===== src/rtl/multicycle_control.sv =====
// Main sequencing FSM for the non-pipelined MIPS CPU: steps each instruction through
// fetch/decode/execute/memory/writeback and drives all datapath controls from the state.
module multicycle_control #(
  parameter int OP_WIDTH    = 6,
  parameter int ALUOp_WIDTH = 2
) (
  input  logic                   clk,
  input  logic                   rst,
  input  logic [OP_WIDTH-1:0]    opcode,
  input  logic                   mem_ready,
  output logic                   PCWrite,
  output logic                   PCWriteCond,
  output logic                   IorD,
  output logic                   MemRead,
  output logic                   MemWrite,
  output logic                   MemtoReg,
  output logic                   IRWrite,
  output logic                   RegWrite,
  output logic                   RegDst,
  output logic                   ALUSrcA,
  output logic [1:0]             ALUSrcB,
  output logic [1:0]             PCSource,
  output logic [ALUOp_WIDTH-1:0] ALUOp,
  output logic                   instr_done,
  output logic                   illegal_op,
  output logic [3:0]             state
);

  typedef enum logic [3:0] {
    FETCH   = 4'd0,
    DECODE  = 4'd1,
    MEMADR  = 4'd2,
    MEMRD   = 4'd3,
    MEMWB   = 4'd4,
    MEMWR   = 4'd5,
    EXEC    = 4'd6,
    RWB     = 4'd7,
    BRANCH  = 4'd8,
    JUMP    = 4'd9,
    ADDI_EX = 4'd10,
    ADDI_WB = 4'd11
  } state_t;

  localparam logic [OP_WIDTH-1:0] OP_RTYPE = OP_WIDTH'(6'b000000);
  localparam logic [OP_WIDTH-1:0] OP_LW    = OP_WIDTH'(6'b100011);
  localparam logic [OP_WIDTH-1:0] OP_SW    = OP_WIDTH'(6'b101011);
  localparam logic [OP_WIDTH-1:0] OP_BEQ   = OP_WIDTH'(6'b000100);
  localparam logic [OP_WIDTH-1:0] OP_J     = OP_WIDTH'(6'b000010);
  localparam logic [OP_WIDTH-1:0] OP_ADDI  = OP_WIDTH'(6'b001000);

  localparam logic [ALUOp_WIDTH-1:0] ALU_ADD  = ALUOp_WIDTH'(0);
  localparam logic [ALUOp_WIDTH-1:0] ALU_SUB  = ALUOp_WIDTH'(1);
  localparam logic [ALUOp_WIDTH-1:0] ALU_FUNC = ALUOp_WIDTH'(2);

  state_t curState, nextState;

  always_ff @(posedge clk) begin
    if (rst) curState <= FETCH;
    else     curState <= nextState;
  end

  // Reset blanks every control so nothing in the datapath moves while held.
  assign state = rst ? 4'd0 : curState;

  always_comb begin
    nextState   = FETCH;
    PCWrite     = 1'b0;
    PCWriteCond = 1'b0;
    IorD        = 1'b0;
    MemRead     = 1'b0;
    MemWrite    = 1'b0;
    MemtoReg    = 1'b0;
    IRWrite     = 1'b0;
    RegWrite    = 1'b0;
    RegDst      = 1'b0;
    ALUSrcA     = 1'b0;
    ALUSrcB     = 2'b00;
    PCSource    = 2'b00;
    ALUOp       = ALU_ADD;
    instr_done  = 1'b0;
    illegal_op  = 1'b0;
    if (!rst) begin
      case (curState)
        FETCH: begin
          MemRead   = 1'b1;
          ALUSrcB   = 2'b01;
          IRWrite   = mem_ready;
          PCWrite   = mem_ready;
          nextState = mem_ready ? DECODE : FETCH;
        end
        DECODE: begin
          ALUSrcB = 2'b11;
          if (opcode == OP_LW || opcode == OP_SW) nextState = MEMADR;
          else if (opcode == OP_RTYPE)            nextState = EXEC;
          else if (opcode == OP_BEQ)              nextState = BRANCH;
          else if (opcode == OP_J)                nextState = JUMP;
          else if (opcode == OP_ADDI)             nextState = ADDI_EX;
          else begin
            illegal_op = 1'b1;
            nextState  = FETCH;
          end
        end
        MEMADR: begin
          ALUSrcA   = 1'b1;
          ALUSrcB   = 2'b10;
          nextState = (opcode == OP_SW) ? MEMWR : MEMRD;
        end
        MEMRD: begin
          MemRead   = 1'b1;
          IorD      = 1'b1;
          nextState = mem_ready ? MEMWB : MEMRD;
        end
        MEMWB: begin
          RegWrite   = 1'b1;
          MemtoReg   = 1'b1;
          instr_done = 1'b1;
        end
        MEMWR: begin
          MemWrite   = 1'b1;
          IorD       = 1'b1;
          instr_done = mem_ready;
          nextState  = mem_ready ? FETCH : MEMWR;
        end
        EXEC: begin
          ALUSrcA   = 1'b1;
          ALUOp     = ALU_FUNC;
          nextState = RWB;
        end
        RWB: begin
          RegWrite   = 1'b1;
          RegDst     = 1'b1;
          instr_done = 1'b1;
        end
        BRANCH: begin
          ALUSrcA     = 1'b1;
          ALUOp       = ALU_SUB;
          PCWriteCond = 1'b1;
          PCSource    = 2'b01;
          instr_done  = 1'b1;
        end
        JUMP: begin
          PCWrite    = 1'b1;
          PCSource   = 2'b10;
          instr_done = 1'b1;
        end
        ADDI_EX: begin
          ALUSrcA   = 1'b1;
          ALUSrcB   = 2'b10;
          nextState = ADDI_WB;
        end
        ADDI_WB: begin
          RegWrite   = 1'b1;
          instr_done = 1'b1;
        end
        default: nextState = FETCH;
      endcase
    end
  end

endmodule


===== config.mk =====
export PLATFORM = asap7
export DESIGN_NAME = multicycle_control
export DESIGN_NICKNAME = d
export VERILOG_FILES = /design/src/rtl/multicycle_control.sv
export SDC_FILE = /design/constraint.sdc
export NUM_CORES = 1
export LEC_CHECK = 0
export ABC_CLOCK_PERIOD_IN_PS = 210
export BUFFER_PORTS_ARGS = -buffer_cell BUFx4_ASAP7_75t_R
export CORE_MARGIN = 1
export CORE_UTILIZATION = 30
export CORNER = TC
export CTS_BUF_LIST = BUFx4_ASAP7_75t_R BUFx8_ASAP7_75t_R
export DETAILED_ROUTE_END_ITERATION = 10
export GPL_ROUTABILITY_DRIVEN = 0
export REMOVE_ABC_BUFFERS = 1
export SYNTH_ARGS = -nofsm -noshare
export SYNTH_HDL_FRONTEND = slang
export SYNTH_SLANG_ARGS = --single-unit

===== constraint.sdc =====
# times in ps, capacitances in fF
create_clock -name clk -period 210 [get_ports clk]
set_clock_uncertainty 20 [all_clocks]
set_input_delay 10.5 -clock clk [delete_from_list [all_inputs] [get_ports clk]]
set_output_delay 10.5 -clock clk [all_outputs]
set_load 1 [all_outputs]

Word level (Yosys, flattened, before mapping)
Cells that the tools add are included.
- flip-flop bits (word level): 4
- latch bits: 0
- RAM bits: 0
- ROM bits: 0
- input port bits: 9
- output and inout port bits: 22
- word-level logic and storage cells: 72
- memories kept: 0
- $add $sub $neg: 0
- multiply operators: 0
- div/mod/pow operators: 0
- $lt $le $gt $ge: 0
- equality and inequality tests: 16
- shift operators: 0
- multiplexer cells: 46
- bitwise operators: 0
- reductions and logical operators: 9
- operators by type and width (kind ; number):
    1-bit 2-to-1 mux ; 28
    4-bit one-hot mux with 7 select lines ; 1
    4-bit 2-to-1 mux ; 6
    4-bit by 3-bit equality test with 1-bit output, second input constant ; 4
    4-bit equality test, second input constant ; 4
    6-bit equality test, second input constant ; 2
    3-bit 2-to-1 mux ; 3
    4-bit by 2-bit equality test with 1-bit output, second input constant ; 2
    2-bit one-hot mux with 2 select lines ; 2
    6-bit by 2-bit equality test with 1-bit output, second input constant ; 1
    6-bit by 3-bit equality test with 1-bit output, second input constant ; 1
    6-bit by 4-bit equality test with 1-bit output, second input constant ; 1
    6-bit logical NOT ; 1
    2-bit 2-to-1 mux ; 3
    2-bit one-hot mux with 3 select lines ; 1
    2-bit OR reduction ; 3
    5-bit OR reduction ; 1
    4-bit by 1-bit equality test with 1-bit output, second input constant ; 1
    4-bit logical NOT ; 1
    1-bit one-hot mux with 2 select lines ; 2
    4-bit OR reduction ; 1
    3-bit OR reduction ; 1
    1-bit logical OR ; 1

Depth between registers and ports, before layout
Gate-level depths: netlist (run 1).
- depth after elaboration: 8
- depth in mapped cells: 6

Least setup slack after synthesis (run 1)
OpenSTA, ideal clock, no wires.
- kind: register to register
- from: register curState[0]
- to: register curState[2]
- arrival: 183.0 ps
- data required time: 172.5 ps
- slack: -10.5 ps
- cell stages (with the launch flop): 7
- buffers on the path: 1
- clock period less this slack: 220.5 ps
- cell sequence: DFFHQNx1 -> BUFx6f -> INVx4 -> AND2x4 -> AND3x2 -> AO32x1 -> OA21x2
- cells in the longest elaborated chain, start to end: 2
- elaborated cells on any way between the ends: 8
- those cells by class: 6 x eq/ne; 1 x mux; 1 x reduce/logical
- ends and longest elaborated chain (element ; line ; RTL):
    from (decl) ; 55 ; state_t curState, nextState;
    from (signal assigned) ; 59 ; else curState <= nextState;
    4-bit equality test (tied with other cells) ; 83 ; case (curState)
    4-bit one-hot mux with 7 select lines (*) ; 83 ;
Mark *: on every way between the ends. The rest lies on a longest branch, timed or not.
A chain may end at the register's enable or synchronous reset.

Final worst setup path (run 1)
- from: register curState[2]
- to: output IRWrite
- cells in the longest elaborated chain, start to end: 3
- ends and longest elaborated chain (element ; line ; RTL):
    4-bit logical NOT ; 83 ;
    1-bit 2-to-1 mux ; 83 ;
    1-bit 2-to-1 mux ; 82 ; if (!rst) begin
    to (decl) ; 17 ; output logic IRWrite,
No other way between the ends.

==> results of run 1 <==
## path summary, 6_finish.rpt
kind	from	to	slack, ps	cells past startpoint
worst max-delay path	curState[2]$_SDFF_PP0_	IRWrite	-54	5
worst min-delay path	opcode[3]	curState[2]$_SDFF_PP0_	5	3
worst max register to register	curState[2]$_SDFF_PP0_	curState[1]$_SDFF_PP0_	-35	6
worst min register to register	curState[3]$_SDFF_PP0_	curState[3]$_SDFF_PP0_	98	4
## placed cells by master, fill, tap and decap left out, types with 2 or more instances in the layout
cell type,Yosys,routed
OA21x2,6,6
NOR2x1,8,6
NOR2x2,0,2
OR4x1,2,2
NAND2x1,4,4
INVx2,1,2
DFFHQNx1,4,4
OR2x2,2,2
BUFx12f,0,2
BUFx3,1,19
INVx1,7,6
BUFx4,0,13
AO21x1,7,7
OA211x2,2,2
AND2x2,9,7
AND2x4,1,3
BUFx4f,0,14
AND4x1,6,5
AO32x1,4,4
OR3x1,5,5
AND3x1,13,13
BUFx6f,3,14
## critical path, stage by stage, from the launching register on
cell and delay [ps]:
DFFHQNx1 65, BUFx3 27, AND3x1 27, AND2x2 24, AND3x1 27, BUFx4f 19
## power by group
| group | internal, W | total (W) | switching (W) |
|---|---|---|---|
| Sequential | 0.0000234 | 0.0000236 | 0.000000256 |
| Clock | 0.0000253 | 0.0000346 | 0.00000930 |
| Combinational | 0.0000233 | 0.0000401 | 0.0000168 |
| Total | 0.0000720 | 0.0000984 | 0.0000264 |
## per-stage QoR
step	instance area [sq um]	power, W	worst slack, ps
after floorplan	9.00	0.0000417	-61.4
after detailed placement	14.8	0.0000592	-19.4
after global placement	14.8	0.0000592	-18.9
after CTS	16.8	0.0000975	-51.5
final	17.6	0.0000984	-54.5
after global routing	17.6	0.000101	-60.0
## area by class of cell
class / count / share of cell area (%)
inverters: 10 / 3.06
well taps: 40 / 6.62
multi-input cells: 75 / 42.9
repair buffers: 59 / 39.1
clock buffers: 3 / 1.74
flip-flops and latches: 4 / 6.62
## what timing repair did
item	4_1_cts	5_1_grt
resized for setup	29	12
pin swaps	17	17
setup buffers	10	5
setup endpoints to repair	26	26
## routing by layer
layer / global-route usage [%] / vias up / routed length [um]
M1: - / 451 / -
M2: 12.6 / 561 / 102
M3: 11.9 / 81 / 137
M4: 2.59 / 21 / 28
M5: 2.29 / 0 / 18
M6: 0 / 0 / 0
M7: 0 / - / 0
## logic make-up after synthesis
family / count (synthesis) / share of synthesized area (%)
flops: 4 / 11.8
buf+inv: 19 / 14.3
compound gates: 21 / 22.4
xor+xnor: 2 / 3.24
simple gates: 52 / 48.2
==> summary.md, run 1 <==
| Metric | Value |
|---|---|
| Vias in the first global route | 1,049 |
| Initial core utilization | 32.3% |
| Ys Warns | 1 |
| CTS tree | built |
| Area of the multi-input gates | 7.55 sq um |
| Yosys top cell area share | 11.8% |
| I/O Pins | 31 |
| Cell variety after synth | 27 |
| Rows | 20 |
| Post-synth top cells | AND3x1, AND2x2, NOR2x1 |
| Pin count of the biggest net entering global routing | 9 |
| Largest register FFs | 4 |
| Syn avg cell area | 0.101 sq um |
| Final WS setup | -54.5 ps |
| CP Data Arrival Time | 234 ps |
| Overall routed net length | 286 um |
| Root Buffer Master | BUFx4 |
| Sequential share of the synthesized area | 11.8% |
| Port bufs | 30 |
| CTS sink cnt | 4 |
| CP Launch Type | register |
| Hpwl dp | 204 um |
| Post-route minimum period | 264 ps |
| Post-Syn Area | 9.89 sq um |
| Min-Delay Path Class | in2reg |
| Max-slew headroom | 86.0% |
| GRT overflow | 0 |
| Core area | 30.6 sq um |
| Layout Utilization | 57.5% |
| Failing checks | setup timing |
| Cells after DPL | 174 |
| Post-route setup TNS | -978 ps |
| WS Path Type | reg2out |
| Via Count | 1,114 |
| Period utilization | 126% |
| WL/cell | 1.50 um |
| Die Span Y | 7.74 um |
| Max-slew violations | 0 |
| Worst-Margin Slew | 44.8 ps |
| Largest registers | curState (4) |
| Setup Viol. Count Final | 26 |
| Final Hold Vio Count | 0 |
| First-pass GRT wire length | 467 um |
| Ys async rst share | 0% |
| Crit. End Element | primary output |
| Reg with most FFs | curState |
| Fin cells | 191 |
| Largest cells by area after synthesis | DFFHQNx1, AND3x1, AND2x2 |
| Vias per inst | 5.83 |
| Share of post-route cells with drive strength above 1 | 60.9% |
| Worst-path fanout max | 5 |
| Max Cap Viol | 0 |
| Post-synth top area cell | DFFHQNx1 |
| Max Fclk | 3.78 GHz |
| Drt pass-1 iters | 2 |
| Clock transition at path regs | 10 ps |
| Antenna viol nets, final | 0 |
| CTS Hold Buffers Added | 0 |
| Area growth syn-to-layout | 78.2% |
| Power Density | 5590 nW/um^2 |
| Die width | 7.74 um |
| Die area | 59.9 sq um |
| Most numerous cell in the Yosys netlist | AND3x1 |
| Ant. Diodes | 0 |
| Synth Register Bits | 4 |
| DRC | 0 |
| Static leakage | 24.7 nW |
| Clk buf depth | 2 |
| Worst path required time | 180 ps |
| Final #Nets | 162 |
| Run status | complete, but fails checks |
| Worst hold slack | 5.30 ps |
| Worst-Skew Late Latency | 44 ps |
| Top_reg_cell synth | DFFHQNx1 |
| H-tree depth | 1 |
| CTS buffer count | 3 |
| Layout fillers | 172 |
| Drt initial violations | 34 |
| Gr usage total | 6.03% |
| Worst vdd ir | 3190 uV |
| Register Area | 1.17 sq um |
| RSZ-0062 raised after global routing | true |
| Post-Syn Instances | 98 |
No activity file was read; power rests on OpenSTA's default activity.
==> inputs of run 2 (changes only) <==
--- a/config.mk
+++ b/config.mk
@@ -6,5 +6,5 @@
 export NUM_CORES = 1
 export LEC_CHECK = 0
-export ABC_CLOCK_PERIOD_IN_PS = 210
+export ABC_CLOCK_PERIOD_IN_PS = 320
 export BUFFER_PORTS_ARGS = -buffer_cell BUFx4_ASAP7_75t_R
 export CORE_MARGIN = 1
==> constraint.sdc (replaced) <==
# times in ps, capacitances in fF
create_clock -name clk -period 320 [get_ports clk]
set_clock_uncertainty 20 [all_clocks]
set_input_delay 32 -clock clk [delete_from_list [all_inputs] [get_ports clk]]
set_output_delay 32 -clock clk [all_outputs]
set_load 1 [all_outputs]
==> run 2 against run 1 <==
Compared with the run above:
- via count decreased by 11%
- setup slack gained 65 ps
- clock power fell by 35%
- non-clock buffer count fell by 25
- sequential power is 30% lower
- die area did not move
- the run now ends clean
- combinational power shrank 52%
- highest routed layer unchanged
- critical path type unchanged
==> summary.md, run 2 (synthesis gave the netlist of run 1 again) <==
| Metric | Value |
|---|---|
| Fin cells | 166 (was 191) |
| Largest registers | curState (4) (unchanged) |
| CP Data Arrival Time | 257 ps (was 234 ps) |
| H-tree depth | 1 (unchanged) |
| Share of post-route cells with drive strength above 1 | 51.6% (was 60.9%) |
| Post-route minimum period | 309 ps |
| GRT overflow | 0 (unchanged) |
| Setup Viol. Count Final | 0 (was 26) |
| Placed cell area | 13.6 sq um (was 14.8 sq um) |
| Antenna viol nets, final | 0 (unchanged) |
| Max Cap Viol | 0 (unchanged) |
| Clk buf depth | 2 (unchanged) |
| Reg with most FFs | curState (unchanged) |
| CP Launch Type | register (unchanged) |
| Vias in the first global route | 932 (was 1,049) |
| Worst path required time | 268 ps (was 180 ps) |
| Commonest non-fill, non-tap cell in the layout | BUFx4 (was BUFx3) |
| Final #Nets | 137 (was 162) |
| CP Cell Sequence | INVx2, AND2x2, OR4x1, AOI21x1, BUFx4 (was BUFx3, AND3x1, AND2x2, AND3x1, BUFx4f) |
| Final Hold Vio Count | 0 (unchanged) |
| Worst path bufs/invs | 2 (unchanged) |
| Layout Utilization | 45.4% (was 57.5%) |
| Gr usage total | 5.38% (was 6.03%) |
| Drt initial violations | 78 (was 34) |
| Layout fillers | 178 (was 172) |
| Static leakage | 15.8 nW (was 24.7 nW) |
| Max-slew violations | 0 (unchanged) |
| Worst-Margin Slew | 77.5 ps (was 44.8 ps) |
| Period utilization | 96.7% |
| Clock transition at path regs | 10 ps (about the same) |
| Die Span Y | 7.74 um (unchanged) |
| Crit. End Element | primary output (unchanged) |
| CP peak stage delay | 72 ps (was 65 ps) |
| WL/cell | 1.48 um (was 1.50 um) |
| Overall routed net length | 246 um (was 286 um) |
| Drt pass-1 iters | 2 (unchanged) |
| Worst-path fanout max | 9 (was 5) |
| Worst hold slack | 27.0 ps (was 5.30 ps) |
| DRC | 0 (unchanged) |
| Power Density | 4200 nW/um^2 (was 5590 nW/um^2) |
| Die width | 7.74 um (unchanged) |
| Worst vdd ir | 2700 uV (was 3190 uV) |
| Crit-path leading delay family | simple AND/OR/NAND/NOR gates (unchanged) |
| Rows | 20 (unchanged) |
| Core area | 30.6 sq um (unchanged) |
| WS Path Type | reg2out (unchanged) |
| Highest-count cells in the layout ignoring fill and taps | BUFx4, AND3x1, AND2x2, NOR2x1 (was BUFx3, BUFx6f, BUFx4f, AND3x1, BUFx4) |
| Worst path slowest cell | DFFHQNx1 (unchanged) |
| Vias per inst | 5.99 (was 5.83) |
| Post-route setup TNS | 0 ps (was -978 ps) |
| CTS tree | built (unchanged) |
| Pin count of the biggest net entering global routing | 13 (was 9) |
| Root Buffer Master | BUFx4 (unchanged) |
| First-pass GRT wire length | 410 um (was 467 um) |
| Max-slew headroom | 75.8% (was 86.0%) |
| Port bufs | 30 (unchanged) |
| Min-Delay Path Class | in2reg (unchanged) |
| Run status | finished, final reports clean (was complete, but fails checks) |
| Die area | 59.9 sq um (unchanged) |
| Area growth syn-to-layout | 40.7% (was 78.2%) |
| Max Fclk | 3.23 GHz |
| Hpwl dp | 193 um (was 204 um) |
| Initial core utilization | 32.3% (unchanged) |
| Largest register FFs | 4 (unchanged) |
| I/O Pins | 31 (unchanged) |
| Ant. Diodes | 0 (unchanged) |
| CTS buffer count | 3 (unchanged) |
| CTS sink cnt | 4 (unchanged) |
| Design Area, Final | 13.9 sq um (was 17.6 sq um) |
| Worst-Skew Late Latency | 44 ps (about the same) |
| RSZ-0062 raised after global routing | false (was true) |
| Cells after DPL | 163 (was 174) |
| Via Count | 994 (was 1,114) |
run 2: final cells by class:
| cell class | count | area, sq um | area share, % |
|---|---|---|---|
| repair buffers | 34 | 3.41 | 24.5 |
| well taps | 40 | 1.17 | 8.39 |
| inverters | 10 | 0.525 | 3.77 |
| flip-flops and latches | 4 | 1.20 | 8.60 |
| clock buffers | 3 | 0.306 | 2.20 |
| multi-input cells | 75 | 7.30 | 52.5 |
run 2: metal layers:
layer	vias up	GRT usage (%)	wire, um
M3	60	10.2	109
M6	0	0	0
M1	401	-	-
M4	21	3.36	27
M5	0	1.43	14
M2	512	11.4	95
M7	-	0	0
run 2: through the flow:
step / setup slack [ps] / total power [W]
6_report: 10.6 / 0.0000584
3_5_place_dp: 50.1 / 0.0000361
4_1_cts: 2.58 / 0.0000587
3_3_place_gp: 52.5 / 0.0000361
2_1_floorplan: 48.6 / 0.0000273
5_1_grt: 3.66 / 0.0000609
run 2: worst min-delay path, cell delays in order:
cell	delay, ps
BUFx4	22
NAND2x1	8
AO32x1	18
OA21x2	22
run 2: worst paths after layout:
check,start,endpoint,slack (ps),cells after the start
hold / removal,opcode[3],curState[1]$_SDFF_PP0_,27,4
setup reg to reg,curState[2]$_SDFF_PP0_,curState[0]$_SDFF_PP0_,63,5
hold reg to reg,curState[2]$_SDFF_PP0_,curState[3]$_SDFF_PP0_,92,2
setup / recovery,curState[1]$_SDFF_PP0_,RegWrite,11,5
run 2: repair_timing:
item / CTS / global route
gates resized for setup: 0 / 2
hold buffers: 0 / 0
endpoints found under the setup margin: 0 / 3
setup buffers: 0 / 0
hold endpoints to repair: 0 / 0
run 2: power by group:
part	switching, W	total [W]	internal (W)
Combinational	0.00000843	0.0000193	0.0000108
Sequential	0.00000111	0.0000165	0.0000154
Clock	0.00000595	0.0000226	0.0000166
==> inputs of run 3 (changes only) <==
Settings changed: ABC_AREA from default to 1.
==> run 3 against run 2 <==
Compared with the run above:
- die area rose by 14%
- critical path depth increased by 1
- highest routed layer unchanged
- register-to-register slack better by 25 ps
- utilization fell by 3.7 points
- first-iteration DRC count shrank 92%
- hold slack lost 16 ps
- sequential power rose by 4%
- largest cell class unchanged
==> summary.md, run 3 <==
| Metric | Value |
|---|---|
| Syn avg cell area | 0.108 sq um (was 0.101 sq um) |
| Sequential share of the synthesized area | 9.93% (was 11.8%) |
| CP Data Arrival Time | 259 ps (was 257 ps) |
| WS Path Type | reg2out (unchanged) |
| Top_reg_cell synth | DFFHQNx1 (unchanged) |
| Setup Viol. Count Final | 0 (unchanged) |
| CTS Hold Buffers Added | 0 (unchanged) |
| CP peak stage delay | 82 ps (was 72 ps) |
| Commonest non-fill, non-tap cell in the layout | BUFx4 (unchanged) |
| FF-to-FF Start | curState[2]$_SDFF_PP0_ (unchanged) |
| Reg with most FFs | curState (unchanged) |
| Vias in the first global route | 924 (was 932) |
| Run status | finished, final reports clean (unchanged) |
| HP Start | mem_ready (was opcode[3]) |
| Final Hold Vio Count | 0 (unchanged) |
| Core area | 36.9 sq um (was 30.6 sq um) |
| Antenna viol nets, final | 0 (unchanged) |
| Area growth syn-to-layout | 30.9% (was 40.7%) |
| Hpwl dp | 204 um (was 193 um) |
| Clock share of power | 35.3% (was 38.7%) |
| Static leakage | 15.8 nW (about the same) |
| Die Span Y | 8.26 um (was 7.74 um) |
| Synth Register Bits | 4 (unchanged) |
| Post-Syn Instances | 109 (was 98) |
| Worst-path fanout max | 8 (was 9) |
| Comb power frac | 37.8% (was 33.0%) |
| Reg2reg path depth | 6 (was 5) |
| Cell variety after synth | 27 (unchanged) |
| Post-synth top area cell | NOR2x1 (was DFFHQNx1) |
| Hold path depth | 4 (unchanged) |
| Post_cts resized | 1 (was 0) |
| WL/cell | 1.24 um (was 1.48 um) |
| Clk buf depth | 2 (unchanged) |
| CP Launch Type | register (unchanged) |
| Drt pass-1 iters | 2 (unchanged) |
| Vias per inst | 5.13 (was 5.99) |
| Die width | 8.26 um (was 7.74 um) |
| Terminus of the critical flop-to-flop path | curState[1]$_SDFF_PP0_ (was curState[0]$_SDFF_PP0_) |
| Overall routed net length | 223 um (was 246 um) |
| Highest-count cells in the layout ignoring fill and taps | BUFx4, NOR2x1, AOI21x1, NAND2x1, INVx1 (was BUFx4, AND3x1, AND2x2, NOR2x1) |
| Pin count of the biggest net entering global routing | 14 (was 13) |
| Internal power | 0.0000437 W (was 0.0000429 W) |
| Most numerous cell in the Yosys netlist | NOR2x1 (was AND3x1) |
| Clock transition at path regs | 10 ps (about the same) |
| Initial core utilization | 31.9% (was 32.3%) |
| Yosys top cell area share | 17.9% (was 11.8%) |
| CTS buffer count | 3 (unchanged) |
| Worst path required time | 268 ps (about the same) |
| Post-synth top cells | NOR2x1, AOI21x1, INVx1, NAND2x1, AND3x1 (was AND3x1, AND2x2, NOR2x1) |
| Hold Path End | curState[0]$_SDFF_PP0_ (was curState[1]$_SDFF_PP0_) |
| Setup repair bufs after CTS | 0 (unchanged) |
| Worst-Skew Late Latency | 44 ps (about the same) |
| Post-route setup TNS | 0 ps (unchanged) |
| Crit. End Element | primary output (unchanged) |
| Final #Nets | 147 (was 137) |
| CTS sink cnt | 4 (unchanged) |
| Power Density | 4160 nW/um^2 (was 4200 nW/um^2) |
| Crit-path leading delay family | flip-flops (was simple AND/OR/NAND/NOR gates) |
| Share of post-route cells with drive strength above 1 | 42.6% (was 51.6%) |
| Largest cells by area after synthesis | NOR2x1, AOI21x1, DFFHQNx1 (was DFFHQNx1, AND3x1, AND2x2) |
| DRC | 0 (unchanged) |
| Post-Syn Area | 11.8 sq um (was 9.89 sq um) |
| Die area | 68.2 sq um (was 59.9 sq um) |
| RSZ-0062 raised after global routing | false (unchanged) |
| Port bufs | 30 (unchanged) |
| NetSw | 0.0000203 W (was 0.0000155 W) |
| Post-route minimum period | 311 ps (was 309 ps) |
| Worst hold slack | 11.4 ps (was 27.0 ps) |
| Flop2flop setup slack | 89 ps (was 63 ps) |
| Gr usage total | 4.39% (was 5.38%) |
| Flop pwr share | 26.9% (was 28.3%) |
| CTS tree | built (unchanged) |
| Switch share | 31.7% (was 26.5%) |
| Period utilization | 97.2% (was 96.7%) |
| Worst-Margin Slew | 79.1 ps (was 77.5 ps) |
| Rows | 22 (was 20) |
| GRT overflow | 0 (unchanged) |
| Ant. Diodes | 0 (unchanged) |
| Max-slew violations | 0 (unchanged) |
| Layout Utilization | 41.7% (was 45.4%) |
| First-pass GRT wire length | 385 um (was 410 um) |
| H-tree depth | 1 (unchanged) |
| Worst path slowest cell | DFFHQNx2 (was DFFHQNx1) |
| Drt initial violations | 6 (was 78) |
| Worst path bufs/invs | 2 (unchanged) |
| I/O Pins | 31 (unchanged) |
| Worst vdd ir | 1230 uV (was 2700 uV) |
| Largest register FFs | 4 (unchanged) |
| Ys async rst share | 0% (unchanged) |
| Max Fclk | 3.21 GHz (was 3.23 GHz) |
| Ys Warns | 1 (unchanged) |
| Min-Delay Path Class | in2reg (unchanged) |
| Root Buffer Master | BUFx4 (unchanged) |
| Largest registers | curState (4) (unchanged) |
| Via Count | 924 (was 994) |
| Max-slew headroom | 75.3% (was 75.8%) |
| Max Cap Viol | 0 (unchanged) |
| CP Cell Sequence | INVx5, NOR2x2, AND2x2, AOI22x1, AOI21x1, BUFx4 (was INVx2, AND2x2, OR4x1, AOI21x1, BUFx4) |
## run 3: cell count changes in the layout (fill, tap and decap cells not counted), moves of 4 or more
cell	delta
OAI21x1	+6
NOR2x2	+4
AO32x1	-4
NOR2x1	+16
OA21x2	-6
AOI21x1	+11
AND4x1	-6
AO21x1	-4
AND2x2	-6
NAND2x1	+5
AND3x1	-5
## run 3: kinds of logic (layout without fill, tap and decap cells)
logic type	count (synthesis)	count (layout)	synth area share (%)
flip-flops	4	4	9.93
AND/OR/NAND/NOR	56	56	46.7
XOR/XNOR	1	1	1.36
AO/OA/AOI/OAI	25	25	24.7
buffers and inverters	23	50	17.4
## run 3: metrics by stage
stage                     cell area, sq um   power, W  instances  setup slack (ps)
final                                 15.4  0.0000640        180              8.83
after global routing                  15.4  0.0000668        180            0.0434
after CTS                             15.4  0.0000645        180             0.915
after detailed placement              15.0  0.0000420        177              45.7
after global placement                15.0  0.0000419        177              48.6
after floorplan                       10.6  0.0000320        102              71.6
## run 3: worst max path at each step
| stage | startpoint | to | slack, ps | cells after the start |
|---|---|---|---|---|
| 5_1_grt | curState[1]$_SDFF_PP0_ | instr_done | 0.04 | 6 |
| 3_5_place_dp | curState[1]$_SDFF_PP0_ | instr_done | 46 | 6 |
| 4_1_cts | curState[0]$_SDFF_PP0_ | instr_done | 0.9 | 5 |
| 3_3_place_gp | curState[1]$_SDFF_PP0_ | instr_done | 49 | 6 |
| 2_1_floorplan | curState[1]$_SDFF_PP0_ | instr_done | 72 | 5 |
| 6_report | curState[1]$_SDFF_PP0_ | instr_done | 9 | 6 |
## run 3: final cells by class
class | instances | area (sq um)
Fill cell | 211 | 21.5
Multi-Input combinational cell | 82 | 8.54
Timing Repair Buffer | 31 | 3.15
Tap cell | 44 | 1.28
Sequential cell | 4 | 1.21
Inverter | 16 | 0.889
Clock buffer | 3 | 0.306
## run 3: per-layer routing
metal	routed length (um)	global-route usage (%)	vias up
M6	0	0	0
M2	86	8.77	464
M5	7	2.06	0
M7	0	0	-
M3	102	8.62	49
M4	26	2.03	8
M1	-	-	403
## run 3: power groups by stage
stage,registers [W],logic (W),clock network [W]
CTS,0.0000171,0.0000245,0.0000228
global placement,0.0000175,0.0000245,0
finish,0.0000172,0.0000242,0.0000226
floorplan,0.0000174,0.0000146,0
detailed placement,0.0000175,0.0000245,0
global route,0.0000173,0.0000255,0.0000240
## run 3: tightest hold or removal path, stage by stage
cell and delay [ps]:
BUFx4 23, OAI21x1 11, NOR2x1 11, AOI21x1 9
